File: config.mk
export PLATFORM = asap7
export DESIGN_NAME = mvm_sched
export DESIGN_NICKNAME = d
export VERILOG_FILES = /design/src/rtl/mvm_sched.sv
export SDC_FILE = /design/constraint.sdc
export NUM_CORES = 1
export LEC_CHECK = 0
export BUFFER_PORTS_ARGS = -buffer_cell BUFx2_ASAP7_75t_R
export CORE_MARGIN = 1.5
export CORE_UTILIZATION = 40
export CORNER = WC
export CTS_BUF_LIST = BUFx4_ASAP7_75t_R BUFx8_ASAP7_75t_R BUFx16f_ASAP7_75t_R
export DETAILED_ROUTE_END_ITERATION = 12
export PLACE_DENSITY = 0.63
export SLEW_MARGIN = 20
export SYNTH_ARGS = -nofsm -noshare
export SYNTH_HDL_FRONTEND = slang
export SYNTH_SLANG_ARGS = --single-unit
File: constraint.sdc
# times in ps, capacitances in fF
create_clock -name i_clk_sched -period 810 [get_ports i_clk_sched]
set_input_delay 40.5 -clock i_clk_sched [delete_from_list [all_inputs] [get_ports i_clk_sched]]
set_output_delay 40.5 -clock i_clk_sched [all_outputs]
set_load 2 [all_outputs]
File: src/rtl/mvm_sched.sv
// mvm_sched -- tile scheduler for a matrix-vector-multiply datapath.
//
// Runs a job of i_ntile MVM passes ("tiles"). For each tile it pulses
// o_start_mvm, sweeps the weight-buffer read address across the tile's VLEN
// rows, waits for the datapath's completion level i_ismvm, captures the packed
// result and presents it on a valid/ready handshake. After the last tile is
// transferred it pulses o_done. A job with zero tiles completes immediately.
//
// Optional feature: define MVM_SCHED_TIMEOUT_EN to enable a RUN-state watchdog.
// When TMO RUN cycles pass without i_ismvm, the job is abandoned through ERR
// and the sticky o_err flag is raised. Without the macro, RUN waits forever
// and o_err is constant 0.
//
// Ports:
//   i_clk_sched   clock, all state changes on the rising edge
//   i_rst_sched   asynchronous active-high reset
//   i_req         job request, only looked at while idle
//   i_ntile       tile count of the job, latched when the request is taken
//   o_busy        high whenever the scheduler is not idle
//   o_start_mvm   one-cycle start pulse to the datapath
//   o_w_addr      weight-buffer read address (tile*VLEN + row)
//   i_ismvm       datapath completion level
//   i_wx_result   packed datapath result, element 0 in the LSBs
//   o_res_valid   captured result is being offered
//   i_res_ready   consumer accepts the offered result
//   o_res_data    captured result
//   o_res_tile    tile index belonging to o_res_data
//   o_done        one-cycle job-complete pulse
//   o_err         sticky watchdog error
module mvm_sched #(
    parameter int DW   = 4,
    parameter int VLEN = 4,
    parameter int NT_W = 4,
    parameter int TMO  = 32
) (
    input  logic                            i_clk_sched,
    input  logic                            i_rst_sched,
    input  logic                            i_req,
    input  logic [NT_W-1:0]                 i_ntile,
    output logic                            o_busy,
    output logic                            o_start_mvm,
    output logic [NT_W+$clog2(VLEN)-1:0]    o_w_addr,
    input  logic                            i_ismvm,
    input  logic [VLEN*DW-1:0]              i_wx_result,
    output logic                            o_res_valid,
    input  logic                            i_res_ready,
    output logic [VLEN*DW-1:0]              o_res_data,
    output logic [NT_W-1:0]                 o_res_tile,
    output logic                            o_done,
    output logic                            o_err
);

    localparam int AW = NT_W + $clog2(VLEN);

    localparam logic [2:0] S_IDLE  = 3'd0;
    localparam logic [2:0] S_START = 3'd1;
    localparam logic [2:0] S_RUN   = 3'd2;
    localparam logic [2:0] S_CAPT  = 3'd3;
    localparam logic [2:0] S_OUT   = 3'd4;
    localparam logic [2:0] S_DONE  = 3'd5;
    localparam logic [2:0] S_ERR   = 3'd6;

    logic [2:0]      state_r;
    logic [2:0]      next_state_s;
    logic [NT_W-1:0] tile_r;
    logic [NT_W-1:0] next_tile_s;
    logic [NT_W-1:0] ntile_r;
    logic [AW-1:0]   last_addr_s;
    logic            take_req_s;
    logic            last_tile_s;

`ifdef MVM_SCHED_TIMEOUT_EN
    localparam int WW = $clog2(TMO + 1);
    logic [WW-1:0]   wdog_r;
    logic [WW-1:0]   wdog_next_s;
    logic            wdog_hit_s;
`endif

    // First weight row of a tile.
    function automatic logic [AW-1:0] tile_base(input logic [NT_W-1:0] t);
        return AW'(t) * AW'(VLEN);
    endfunction

    // Request acceptance, last-tile detect and the address the RUN sweep stops at.
    always_comb begin
        take_req_s  = (state_r == S_IDLE) && i_req;
        last_tile_s = (tile_r == (ntile_r - {{(NT_W-1){1'b0}}, 1'b1}));
        last_addr_s = tile_base(tile_r) + AW'(VLEN - 1);
    end

`ifdef MVM_SCHED_TIMEOUT_EN
    // Watchdog fires on the TMO-th RUN cycle without completion.
    always_comb begin
        wdog_hit_s = (wdog_r == WW'(TMO - 1));
    end
`endif

    // Next-state, next-tile and watchdog update.
    always_comb begin
        next_state_s = state_r;
        next_tile_s  = tile_r;
`ifdef MVM_SCHED_TIMEOUT_EN
        wdog_next_s  = wdog_r;
`endif
        case (state_r)
            S_IDLE: begin
                if (i_req) begin
                    if (i_ntile != {NT_W{1'b0}}) begin
                        next_state_s = S_START;
                        next_tile_s  = {NT_W{1'b0}};
                    end else begin
                        next_state_s = S_DONE;
                    end
                end else begin
                    next_state_s = S_IDLE;
                end
            end
            S_START: begin
                next_state_s = S_RUN;
`ifdef MVM_SCHED_TIMEOUT_EN
                wdog_next_s  = {WW{1'b0}};
`endif
            end
            S_RUN: begin
                if (i_ismvm) begin
                    next_state_s = S_CAPT;
                end else begin
`ifdef MVM_SCHED_TIMEOUT_EN
                    if (wdog_hit_s) begin
                        next_state_s = S_ERR;
                    end else begin
                        wdog_next_s  = wdog_r + WW'(1);
                    end
`else
                    next_state_s = S_RUN;
`endif
                end
            end
            S_CAPT: begin
                next_state_s = S_OUT;
            end
            S_OUT: begin
                if (i_res_ready) begin
                    if (last_tile_s) begin
                        next_state_s = S_DONE;
                    end else begin
                        next_state_s = S_START;
                        next_tile_s  = tile_r + {{(NT_W-1){1'b0}}, 1'b1};
                    end
                end else begin
                    next_state_s = S_OUT;
                end
            end
            S_DONE: begin
                next_state_s = S_IDLE;
            end
            S_ERR: begin
                next_state_s = S_IDLE;
            end
            default: begin
                next_state_s = S_IDLE;
            end
        endcase
    end

    // State, counters and all registered outputs. Outputs are decoded from the
    // next state so they line up with the state they describe.
    always_ff @(posedge i_clk_sched or posedge i_rst_sched) begin
        if (i_rst_sched) begin
            state_r     <= S_IDLE;
            tile_r      <= {NT_W{1'b0}};
            ntile_r     <= {NT_W{1'b0}};
            o_busy      <= 1'b0;
            o_start_mvm <= 1'b0;
            o_w_addr    <= {AW{1'b0}};
            o_res_valid <= 1'b0;
            o_res_data  <= {(VLEN*DW){1'b0}};
            o_res_tile  <= {NT_W{1'b0}};
            o_done      <= 1'b0;
            o_err       <= 1'b0;
`ifdef MVM_SCHED_TIMEOUT_EN
            wdog_r      <= {WW{1'b0}};
`endif
        end else begin
            state_r     <= next_state_s;
            tile_r      <= next_tile_s;
            o_busy      <= (next_state_s != S_IDLE);
            o_start_mvm <= (next_state_s == S_START);
            o_res_valid <= (next_state_s == S_OUT);
            o_done      <= (next_state_s == S_DONE);
`ifdef MVM_SCHED_TIMEOUT_EN
            wdog_r      <= wdog_next_s;
`endif

            if (take_req_s) begin
                ntile_r <= i_ntile;
            end else begin
                ntile_r <= ntile_r;
            end

            // Address: tile base on START, then one row per cycle until the
            // tile's last row, where it parks.
            if (next_state_s == S_START) begin
                o_w_addr <= tile_base(next_tile_s);
            end else if ((next_state_s == S_RUN) && (o_w_addr != last_addr_s)) begin
                o_w_addr <= o_w_addr + AW'(1);
            end else begin
                o_w_addr <= o_w_addr;
            end

            // Result is taken during CAPT and then frozen through OUT.
            if (state_r == S_CAPT) begin
                o_res_data <= i_wx_result;
                o_res_tile <= tile_r;
            end else begin
                o_res_data <= o_res_data;
                o_res_tile <= o_res_tile;
            end

`ifdef MVM_SCHED_TIMEOUT_EN
            if (take_req_s) begin
                o_err <= 1'b0;
            end else if (next_state_s == S_ERR) begin
                o_err <= 1'b1;
            end else begin
                o_err <= o_err;
            end
`else
            o_err <= 1'b0;
`endif
        end
    end

endmodule

# After elaboration in Yosys (flattened, before gate mapping)
# Index checks and enable logic that the tools add are counted.
# W data, S select, Z words.
[totals]
register_bits = 41
inputBits = 25
output_inout_bits = 31
wordCells = 43
[classes]
addsub = 4
n_eq_ne = 10
mux = 13
reduce_logical = 6
[ops]
columns = ["op", "n"]
rows = [
  ["$mux W4", 4],
  ["$pmux W3 S5", 1],
  ["$mux W3", 4],
  ["$mux W6", 2],
  ["$eq A3 B2 Y1 const B", 3],
  ["$eq A3 B3 Y1 const B", 3],
  ["$pmux W4 S2", 1],
  ["$add A6 B1 Y6 const B", 1],
  ["$add A6 B2 Y6 const B", 1],
  ["$eq A3 B1 Y1 const B", 2],
  ["$ne A6 B6 Y1", 1],
  ["$add A4 B1 Y4 const B", 1],
  ["$eq A4 B4 Y1", 1],
  ["$reduce_bool A4 Y1", 1],
  ["$sub A4 B1 Y4 const B", 1],
  ["$logic_not A3 Y1", 1],
  ["$reduce_bool A3 Y1", 1],
  ["$logic_and A1 B1 Y1", 2],
  ["$reduce_bool A2 Y1", 1],
  ["$mux W1", 1],
]

# Longest topological paths before layout
# Gate-level depths: netlist of run 1.
[depth]
ltp_word = 9
depth_mapped = 10

# Worst setup path after synthesis of run 1
# Ideal clock, no wire load.
[synth_path]
path_kind = "reg2reg"
from = "register tile_r[3]"
to = "register o_w_addr[1]"
setup_ps = 10.9
t_arrival_ps = 481.9
required_time_ps = 799.1
path_slack_ps = 317.2
path_stages_with_launch = 10
path_buffers = 3
cell_sequence = "DFFASRHQNx1 XOR2x2 XNOR2x1 OA211x2 BUFx6f AO221x1 BUFx6f AO21x1 AO32x1 BUFx3"
[synth_between]
elab_chain_len = 7
word_cells_on_any_way = 11
cone_classes = "add/sub (1); eq/ne (4); mux (4); reduce/logical (2)"
[synth_rtl]
columns = ["element", "line_no", "source"]
rows = [
  ["start: declaration", "65", "logic [NT_W-1:0] tile_r;"],
  ["start signal: assignment", "171", "tile_r <= {NT_W{1'b0}};"],
  ["start signal: assignment", "186", "tile_r <= next_tile_s;"],
  ["$eq A4 B4 Y1", "87", "last_tile_s = (tile_r == (ntile_r - {{(NT_W-1){1'b0}}, 1'b1}));"],
  ["$mux W3", "144", "if (last_tile_s) begin"],
  ["$mux W3", "143", "if (i_res_ready) begin"],
  ["$pmux W3 S5", "105", "case (state_r)"],
  ["$eq A3 B2 Y1", "205", "end else if ((next_state_s == S_RUN) && (o_w_addr != last_addr_s)) begin"],
  ["$logic_and A1 B1 Y1", "205", ""],
  ["$reduce_bool A2 Y1 (no source line)", "--", ""],
  ["end signal: assignment", "204", "o_w_addr <= tile_base(next_tile_s);"],
  ["end signal: assignment", "206", "o_w_addr <= o_w_addr + AW'(1);"],
  ["end signal: assignment", "208", "o_w_addr <= o_w_addr;"],
  ["end: declaration", "42", "output logic [NT_W+$clog2(VLEN)-1:0] o_w_addr,"],
]
# Parallel ways exist; a longest one is shown, timed or not.
# A chain may end at the register's enable or synchronous reset.

# Worst setup path in the final report of run 1
[layout_path]
from = "register tile_r[1]"
to = "register o_w_addr[3]"
# Same word-level chain as after synthesis.

==> results of run 1 <==
power by group:
part	leakage [nW]	switching [mW]	total [mW]	internal, mW
clock	8.96	0.0139	0.0230	0.00902
sequential	97.7	0.0171	0.0935	0.0763
combinational	271	0.0618	0.127	0.0651
worst max-delay path: stages, from the launching register on:
cell	delay, ps
DFFASRHQNx1	135
XNOR2x1	59
NOR3x1	32
OA211x2	80
OA21x2	70
INVx1	34
OR3x1	30
AND4x1	45
how the worst max path moves through the flow:
stage                         from                      end  cells after the start
2_1_floorplan  tile_r[3]$_DFF_PP0_  o_w_addr[1]$_DFFE_PP0P_                      9
3_3_place_gp   tile_r[1]$_DFF_PP0_  o_w_addr[3]$_DFFE_PP0P_                      7
3_5_place_dp   tile_r[1]$_DFF_PP0_  o_w_addr[3]$_DFFE_PP0P_                      7
4_1_cts        tile_r[1]$_DFF_PP0_  o_w_addr[3]$_DFFE_PP0P_                      7
5_1_grt        tile_r[1]$_DFF_PP0_  o_w_addr[3]$_DFFE_PP0P_                      7
6_report       tile_r[1]$_DFF_PP0_  o_w_addr[3]$_DFFE_PP0P_                      7
state kept, by name, summed over array words and instances (netlist names):
| register | cells |
|---|---|
| o_res_data | 16 |
| o_w_addr | 6 |
| ntile_r | 4 |
| o_res_tile | 4 |
| tile_r | 4 |
| state_r | 3 |
| o_busy | 1 |
| o_done | 1 |
| o_res_valid | 1 |
| o_start_mvm | 1 |
cell families after synthesis:
family	after synthesis	share of synthesized area (%)
AND/OR/NAND/NOR	72	20.4
buffers and inverters	60	11.2
AO/OA/AOI/OAI	53	17.6
flip-flops	41	46.1
XOR/XNOR	9	4.46
other	2	0.260
cell usage in the layout, fill, tap and decap left out, types with 3 or more instances in the layout:
cell type	count
AND2x2	6
AND3x1	5
AO211x2	3
AO21x1	10
BUFx2	61
BUFx4	5
DFFASRHQNx1	41
INVx1	42
NAND2x1	14
NOR2x1	5
NOR3x1	3
OA211x2	6
OA21x2	27
OR2x2	20
OR3x1	10
TIEHIx1	41
XNOR2x1	4
XNOR2x2	4
metrics by stage:
step / cell area, um^2 / hold slack (ps) / utilization [%]
6_report: 40.5 / 13.4 / 49.8
5_1_grt: 40.5 / 9.60 / 49.8
4_1_cts: 40.5 / 12.7 / 49.8
3_5_place_dp: 39.6 / 58.6 / 48.7
3_3_place_gp: 39.6 / 58.4 / 48.7
2_1_floorplan: 35.4 / 55.3 / -
final cells by class:
type / count / area [um^2] / area share (%)
clock buffers: 5 / 0.510 / 1.26
clock inverters: 1 / 0.0583 / 0.144
inverters: 43 / 1.90 / 4.68
multi-input cells: 134 / 14.3 / 35.3
flip-flops and latches: 41 / 15.5 / 38.4
well taps: 66 / 1.92 / 4.75
tie cells: 42 / 1.84 / 4.54
repair buffers: 61 / 4.45 / 11.0
per-layer routing:
metal  global-route usage (%)  vias to the layer above  share of wire, %
M7                          0                        -                 0
M6                          0                        0                 0
M5                       1.26                        0               3.3
M4                       2.13                       24               9.9
M3                       9.69                      125                45
M2                       12.3                     1261                41
M1                          -                      885                 -
==> qor.txt, run 1 <==
CTS tree = done
Final Hold Fails = 0
Post-Layout Cell Count = 393
Final setup viols = 0
ys flop type = DFFASRHQNx1
Worst Hold Path EP = o_res_data[15]$_DFFE_PP0P_
PostCTS Resize Cnt = 0
drt first pass iters = 2
top cells by count, synth = 43 x INVx1, 41 x DFFASRHQNx1, 27 x OA21x2, 20 x OR2x2, 14 x NAND2x1
vias in the first global route = 2,052
total chip power = 0.244 mW
grt ovf = 0
register area share after synthesis = 46.1%
Antenna diodes = 0
placed instance count = 382
drt via density = 5.84
Vias = 2,295
Worst Path Max Fanout = 11
number of core rows = 33
final net count = 353
HP Start = i_wx_result[15]
Worst VDD drop = 0.00133 V
postcts setup bufs = 0
reg2reg end = o_w_addr[3]$_DFFE_PP0P_
fraction of layout cells with a size suffix above 1 = 42.2%
worst path required time = 863 ps
worst setup margin = 297 ps
first-pass GRT wire length = 1010 um
dpl hpwl = 497 um
clock period minus worst slack = 513 ps
worst slack, placed = 300 ps
drt initial violations = 65
worst r2r path cells = 7
Leak = 377 nW
initial core utilization = 41.4%
Avg Inst Size Synth = 0.142 um^2
clock root buffer = BUFx4
area growth from synthesis to layout = 20.3%
CTS buffer count = 5
die area = 148 um^2
drt drc = 0
Worst Hold Class = in2reg
clk sinks = 41
yosys warns = 1
max_slew headroom = 30.7%
fin crit share = 63.3%
crit start category = flop
Arrival @ worst endpoint = 566 ps
Syn Std Cell Area = 33.7 um^2
Max H-tree Level = 2
FFs w/ async S/R, synth = 100%
cell taking the most area after synthesis = DFFASRHQNx1
RSZ-0062 raised after global routing = no
WHS Path Cells = 3
Top-Level Pins = 56
drt total wl = 638 um
cell with the most instances after synthesis = INVx1
#FFs+latches synth = 41
WL M3 = 289 um
status = finished clean
r2r setup slk = 297 ps
cts-stage hold buffer count = 5
Core ar. = 81.3 um^2
Netlist cell types = 33
Filler cells = 452
FF-to-FF Start = tile_r[1]$_DFF_PP0_
ANT nets after route = 0
die width = 12.2 um
fmax = 1950 MHz
post-synthesis cell count = 237
drt wl/cell = 1.62 um
clk slew on worst S/H paths = 36 ps
Slew Viols, Final = 0
Die Span Y = 12.2 um
WL M2 = 263 um
Final TNS setup = 0 ps
Clock Skew = 6.18 ps
IO buf count = 54
Synth area leaders = DFFASRHQNx1 46%, OA21x2 8.2%, INVx1 5.6%
Crit. End Element = flop
largest net degree at the start of global routing = 34
M4 wire len = 63 um
pwr/cell area = 6020 nW/um^2
Crit Path Category = reg2reg
CTS max path bufs = 2
share of the synthesized area in the top cell type = 46.1%
All-Layer GR Usage = 5.17%
Slew @ Worst Pin = 222 ps
max-cap viol count = 0
Final GP Congestion = 0.512
clock latency at the later pin of the worst-skew pair = 80 ps
No activity file was read; power rests on OpenSTA's default activity.
==> run 2: changes to the inputs <==
Settings changed: PLACE_DENSITY 0.63 to 0.65.
Clock period 810 ps to 420 ps, I/O delays scaled along.
==> qor.txt, run 2 (same netlist as run 1, synthesis figures left out) <==
largest net degree at the start of global routing = 30 (-12%)
fin area = 46.4 um^2 (+15%)
CTS max path bufs = 2 (unchanged)
Vias = 2,537 (+11%)
final net count = 423 (+20%)
Arrival @ worst endpoint = 509 ps (-57 ps)
most common cell after layout, fill and taps aside = BUFx2
M4 wire len = 58 um (-7.9%)
Regs by FF count = o_res_data x16, o_w_addr x6
Slew @ Worst Pin = 189 ps (-32.6 ps)
Slew Viols, Final = 0 (unchanged)
Clock Skew = 6.43 ps (+0.253 ps)
max_slew headroom = 40.9% (+10 points)
fraction of layout cells with a size suffix above 1 = 53.1% (+11 points)
Worst Hold Class = in2async
failing checks = setup timing
clock root buffer = BUFx4
initial core utilization = 41.4% (unchanged)
ANT nets after route = 0 (unchanged)
Final setup viols = 6 (+6)
Antenna diodes = 0 (unchanged)
reg2reg end = o_w_addr[5]$_DFFE_PP0P_
Max H-tree Level = 2 (unchanged)
clock period minus worst slack = 455 ps (-58.1 ps)
drt initial violations = 37 (-43%)
drt total wl = 681 um (+6.7%)
drt drc = 0 (unchanged)
FF-to-FF Start = tile_r[3]$_DFF_PP0_
Final TNS setup = -151 ps (-151 ps)
RSZ-0062 raised after global routing = yes
Leak = 487 nW (+29%)
fin util = 57.1% (+7.3 points)
WL M2 = 261 um (-0.76%)
Final GP Congestion = 0.542 (+5.8%)
pwr/cell area = 11,600 nW/um^2 (+93%)
Crit Path Category = reg2reg
number of core rows = 33 (unchanged)
Fin Hold WS = 5.21 ps (-8.17 ps)
Core ar. = 81.3 um^2 (unchanged)
FF/Latch Area = 15.5 um^2 (unchanged)
worst r2r path cells = 7 (unchanged)
Worst Path Max Fanout = 4 (-7)
crit path from = tile_r[3]$_DFF_PP0_
die width = 12.2 um (unchanged)
dpl hpwl = 532 um (+7.0%)
Top reg by flops = o_res_data
drt first pass iters = 4 (+2)
first-pass GRT wire length = 1140 um (+13%)
r2r setup slk = -35 ps (-332 ps)
clk sinks = 41 (unchanged)
fin crit share = 108% (+45 points)
area post-placement = 42.9 um^2 (+8.4%)
total chip power = 0.538 mW (+120%)
worst path required time = 475 ps (-389 ps)
Final Hold Fails = 0 (unchanged)
IO buf count = 54 (unchanged)
Die Span Y = 12.2 um (unchanged)
area growth from synthesis to layout = 37.9%
fmax = 2200 MHz (+13%)
vias in the first global route = 2,493 (+21%)
Largest register FFs = 16 (unchanged)
CTS buffer count = 5 (unchanged)
grt ovf = 0 (unchanged)
drt wl/cell = 1.46 um (-9.8%)
most frequent cells in the layout = 115 x BUFx2, 41 x INVx1, 41 x DFFASRHQNx1, 41 x TIEHIx1, 27 x OA21x2
max-cap viol count = 0 (unchanged)
Filler cells = 467 (+3.3%)
WL M3 = 339 um (+17%)
die area = 148 um^2 (unchanged)
status = complete, but fails checks
CTS tree = done
clock latency at the later pin of the worst-skew pair = 82 ps (+2 ps)
clk slew on worst S/H paths = 38 ps (+2 ps)
crit start category = flop
Worst VDD drop = 0.00316 V (+140%)
All-Layer GR Usage = 5.71% (+0.54 points)
Crit. End Element = flop
drt via density = 5.46 (-6.6%)
multi-input logic area = 14.3 um^2 (+0.10%)
Top-Level Pins = 56 (unchanged)
worst setup margin = -34.7 ps (-332 ps)
## run 2: stage by stage
stage / setup slack, ps / cells
floorplan: -68.1 / 277
global placement: -44.5 / 424
detailed placement: -51.3 / 424
CTS: -29.9 / 463
global route: -42.2 / 465
finish: -34.7 / 465
## run 2: how the worst max path moves through the flow
| stage | endpoint | slack [ps] | cells after the start |
|---|---|---|---|
| 2_1_floorplan | o_w_addr[1]$_DFFE_PP0P_ | -68 | 9 |
| 3_3_place_gp | o_w_addr[3]$_DFFE_PP0P_ | -44 | 7 |
| 3_5_place_dp | o_w_addr[3]$_DFFE_PP0P_ | -51 | 7 |
| 4_1_cts | o_w_addr[5]$_DFFE_PP0P_ | -30 | 7 |
| 5_1_grt | o_w_addr[5]$_DFFE_PP0P_ | -42 | 7 |
| 6_report | o_w_addr[5]$_DFFE_PP0P_ | -35 | 7 |
## run 2: critical path: stages, from the launching register on
cell and delay [ps]:
DFFASRHQNx1 111, XOR2x2 55, XNOR2x1 30, OA211x2 66, AO221x2 67, BUFx3 37, AOI21x1 20, OA211x2 41
## run 2: layout make-up
type                       count  share of cell area (%)
clock inverter                 2                   0.345
tap                           66                    4.14
clock buffer                   6                    1.48
sequential                    41                    33.5
tie                           42                    3.96
multi-input combinational    134                    30.8
timing repair buffer         131                    21.7
inverter                      43                    4.11
## run 2: metal layers
layer  vias up  global-route usage (%)  part of all wire [%]
M5           0                    1.29                   3.1
M7           -                       0                     0
M6           0                       0                     0
M1        1028                       -                     -
M4          31                    1.91                   8.5
M3         116                    12.4                    50
M2        1362                    11.9                    38
## run 2: power by group
| group | total [mW] | leakage [nW] | internal, mW | switching (mW) |
|---|---|---|---|---|
| combinational | 0.317 | 375 | 0.171 | 0.145 |
| clock | 0.0551 | 14.0 | 0.0248 | 0.0302 |
| sequential | 0.166 | 97.7 | 0.147 | 0.0190 |
| total | 0.538 | 487 | 0.343 | 0.195 |
## run 2: repair_timing
action / in CTS / in global routing
gates resized for setup: 6 / 4
hold buffers: 25 / 0
pin swaps: 9 / 9
setup endpoints to repair: 9 / 10
setup buffers: 6 / 2
hold endpoints to repair: 49 / 0
cloned: 0 / 0
==> run 3: changes to the inputs <==
Settings changed: CELL_PAD_IN_SITES_DETAIL_PLACEMENT set to 2, CELL_PAD_IN_SITES_GLOBAL_PLACEMENT set to 2, CORE_UTILIZATION 40 to 33, CTS_BUF_LIST BUFx4_ASAP7_75t_R BUFx8_ASAP7_75t_R BUFx16f_ASAP7_75t_R to unset, PLACE_DENSITY 0.65 to 0.78.
==> qor.txt, run 3 (same netlist as run 1, synthesis figures left out) <==
Crit Path Category = reg2reg
fmax = 2160 MHz (-1.8%)
IO buf count = 54 (unchanged)
FF-to-FF Start = tile_r[2]$_DFF_PP0_
crit-path cells = BUFx3, XNOR2x2, AND5x1, AO211x2, AO221x2, OR3x1, AND4x1
part of the power in combinational logic = 58.6% (-0.3 points)
Clock Skew = 8.55 ps (+2.12 ps)
WP buf/inv = 1 (unchanged)
Seq pwr share = 32.3% (+1.4 points)
drt drc = 0 (unchanged)
CTS buffer count = 5 (unchanged)
max_slew headroom = 35.5% (-5.4 points)
CTS tree = done
worst setup margin = -43.0 ps (-8.28 ps)
ANT nets after route = 0 (unchanged)
Core ar. = 97.6 um^2 (+20%)
Final Hold Fails = 0 (unchanged)
max-cap viol count = 0 (unchanged)
CP max stage cell = DFFASRHQNx1
Psw = 0.197 mW (+1.2%)
Internal Power = 0.324 mW (-5.6%)
first-pass GRT wire length = 1350 um (+19%)
routing usage on M4 = 1.89% (-0.028 points)
most frequent cells in the layout = 119 x BUFx2, 41 x INVx1, 41 x DFFASRHQNx1, 41 x TIEHIx1, 27 x OA21x2
Worst VDD drop = 0.00278 V (-12%)
worst path required time = 476 ps (+2 ps)
clock share of power = 9.1% (-1.1 points)
pwr/cell area = 11,400 nW/um^2 (-1.7%)
CTS max path bufs = 2 (unchanged)
clk sinks = 41 (unchanged)
clock root buffer = BUFx2
fin crit share = 110% (+2.0 points)
Top reg by flops = o_res_data
r2r setup slk = -43 ps (-8 ps)
M3 GRT Util = 13.5% (+1.0 points)
clock latency at the later pin of the worst-skew pair = 81 ps (-2 ps)
Largest register FFs = 16 (unchanged)
Fin Hold WS = 8.10 ps (+2.89 ps)
reg2reg end = o_w_addr[3]$_DFFE_PP0P_
Arrival @ worst endpoint = 519 ps (+10 ps)
number of core rows = 36 (+9.1%)
Worst Path Max Fanout = 8 (+4)
final net count = 417 (-1.4%)
Slew Viols, Final = 0 (unchanged)
fin area = 45.8 um^2 (-1.5%)
area growth from synthesis to layout = 35.8%
GR Util M2 = 13.2% (+1.2 points)
most common cell after layout, fill and taps aside = BUFx2
status = complete, but fails checks
vias in the first global route = 2,640 (+5.9%)
Top-Level Pins = 56 (unchanged)
CP top delay family = simple AND/OR/NAND/NOR gates
Top Usage Layer GRT = M3
die width = 13.1 um (+7.6%)
Final GP Congestion = 0.522 (-3.6%)
total chip power = 0.521 mW (-3.1%)
drt total wl = 860 um (+26%)
Crit. End Element = flop
switch share = 37.8% (+1.6 points)
Vias = 2,601 (+2.5%)
Worst path max stage delay = 118 ps (+7 ps)
All-Layer GR Usage = 6.23% (+0.52 points)
crit start category = flop
worst r2r path cells = 7 (unchanged)
RSZ-0062 raised after global routing = yes
drt wl/cell = 1.85 um (+27%)
Final setup viols = 7 (+1)
drt via density = 5.61 (+2.7%)
die area = 172 um^2 (+16%)
drt first pass iters = 3 (-1)
grt ovf = 0 (unchanged)
drt initial violations = 37 (unchanged)
Worst Hold Class = in2async
failing checks = setup timing
Slew @ Worst Pin = 206 ps (+17.4 ps)
fraction of layout cells with a size suffix above 1 = 52.3% (-0.84 points)
Antenna diodes = 0 (unchanged)
dpl hpwl = 641 um (+20%)
area post-placement = 42.7 um^2 (-0.58%)
largest net degree at the start of global routing = 31 (+3.3%)
clk slew on worst S/H paths = 57 ps (+18 ps)
Regs by FF count = o_res_data x16, o_w_addr x6
Die Span Y = 13.1 um (+7.6%)
Leak = 467 nW (-4.0%)
Max H-tree Level = 2 (unchanged)
clock period minus worst slack = 463 ps (+8.28 ps)
initial core utilization = 34.5% (-6.9 points)
-- run 3: cell types whose count changed in the layout (fill, tap and decap cells not counted), moves of 3 or more --
cell,change
BUFx6f,-3
BUFx2,+4
BUFx4,-5
BUFx3,-3
-- run 3: timing repair --
action	CTS	global route
hold buffers	25	0
endpoints found under the hold margin	50	0
pin swaps	8	5
resized for setup	5	2
setup buffers	4	2
endpoints found under the setup margin	11	10
-- run 3: final cells by class --
type / count / area [um^2]
well taps: 72 / 2.10
clock buffers: 6 / 0.569
multi-input cells: 134 / 14.3
fillers: 687 / 51.9
tie cells: 42 / 1.84
flip-flops and latches: 41 / 15.5
inverters: 43 / 1.91
clock inverters: 1 / 0.0729
repair buffers: 125 / 9.42
-- run 3: metrics by stage --
step           setup WS (ps)  setup TNS, ps  util (%)  cells
2_1_floorplan          -68.1           -275         -    277
3_3_place_gp           -36.8           -182      43.7    427
3_5_place_dp           -45.2           -252      43.7    427
4_1_cts                -43.3           -203      46.7    463
5_1_grt                -55.0           -297      46.9    464
6_report               -43.0           -207      46.9    464
-- run 3: power groups by stage --
stage | registers [mW] | logic, mW | clock network [mW]
6_report | 0.168 | 0.306 | 0.0474
3_3_place_gp | 0.171 | 0.289 | 0
4_1_cts | 0.169 | 0.307 | 0.0486
3_5_place_dp | 0.172 | 0.294 | 0
2_1_floorplan | 0.168 | 0.227 | 0
5_1_grt | 0.171 | 0.324 | 0.0508
-- run 3: worst max path at each step --
stage	slack (ps)	from	depth (start not counted)	endpoint
2_1_floorplan	-68	tile_r[3]$_DFF_PP0_	9	o_w_addr[1]$_DFFE_PP0P_
3_3_place_gp	-37	tile_r[2]$_DFF_PP0_	7	o_w_addr[4]$_DFFE_PP0P_
3_5_place_dp	-45	tile_r[2]$_DFF_PP0_	7	o_w_addr[3]$_DFFE_PP0P_
4_1_cts	-43	tile_r[2]$_DFF_PP0_	7	o_w_addr[3]$_DFFE_PP0P_
5_1_grt	-55	tile_r[2]$_DFF_PP0_	7	o_w_addr[3]$_DFFE_PP0P_
6_report	-43	tile_r[2]$_DFF_PP0_	7	o_w_addr[3]$_DFFE_PP0P_
-- run 3: worst register-to-register path: cells and delay by family (launching register included) --
family	cells	stage delay, ps
and+or+nand+nor	3	133
xor gates and xnor gates	1	42
AOI/OAI and AO/OA	2	103
buffers and inverters	1	43
DFF	1	118
-- run 3: routing by layer --
layer	routed length (um)	up-vias	share of wire, %
M7	0	-	0
M4	59	26	6.9
M2	343	1461	40
M6	0	0	0
M3	430	99	50
M5	26	0	3.0
M1	-	1015	-
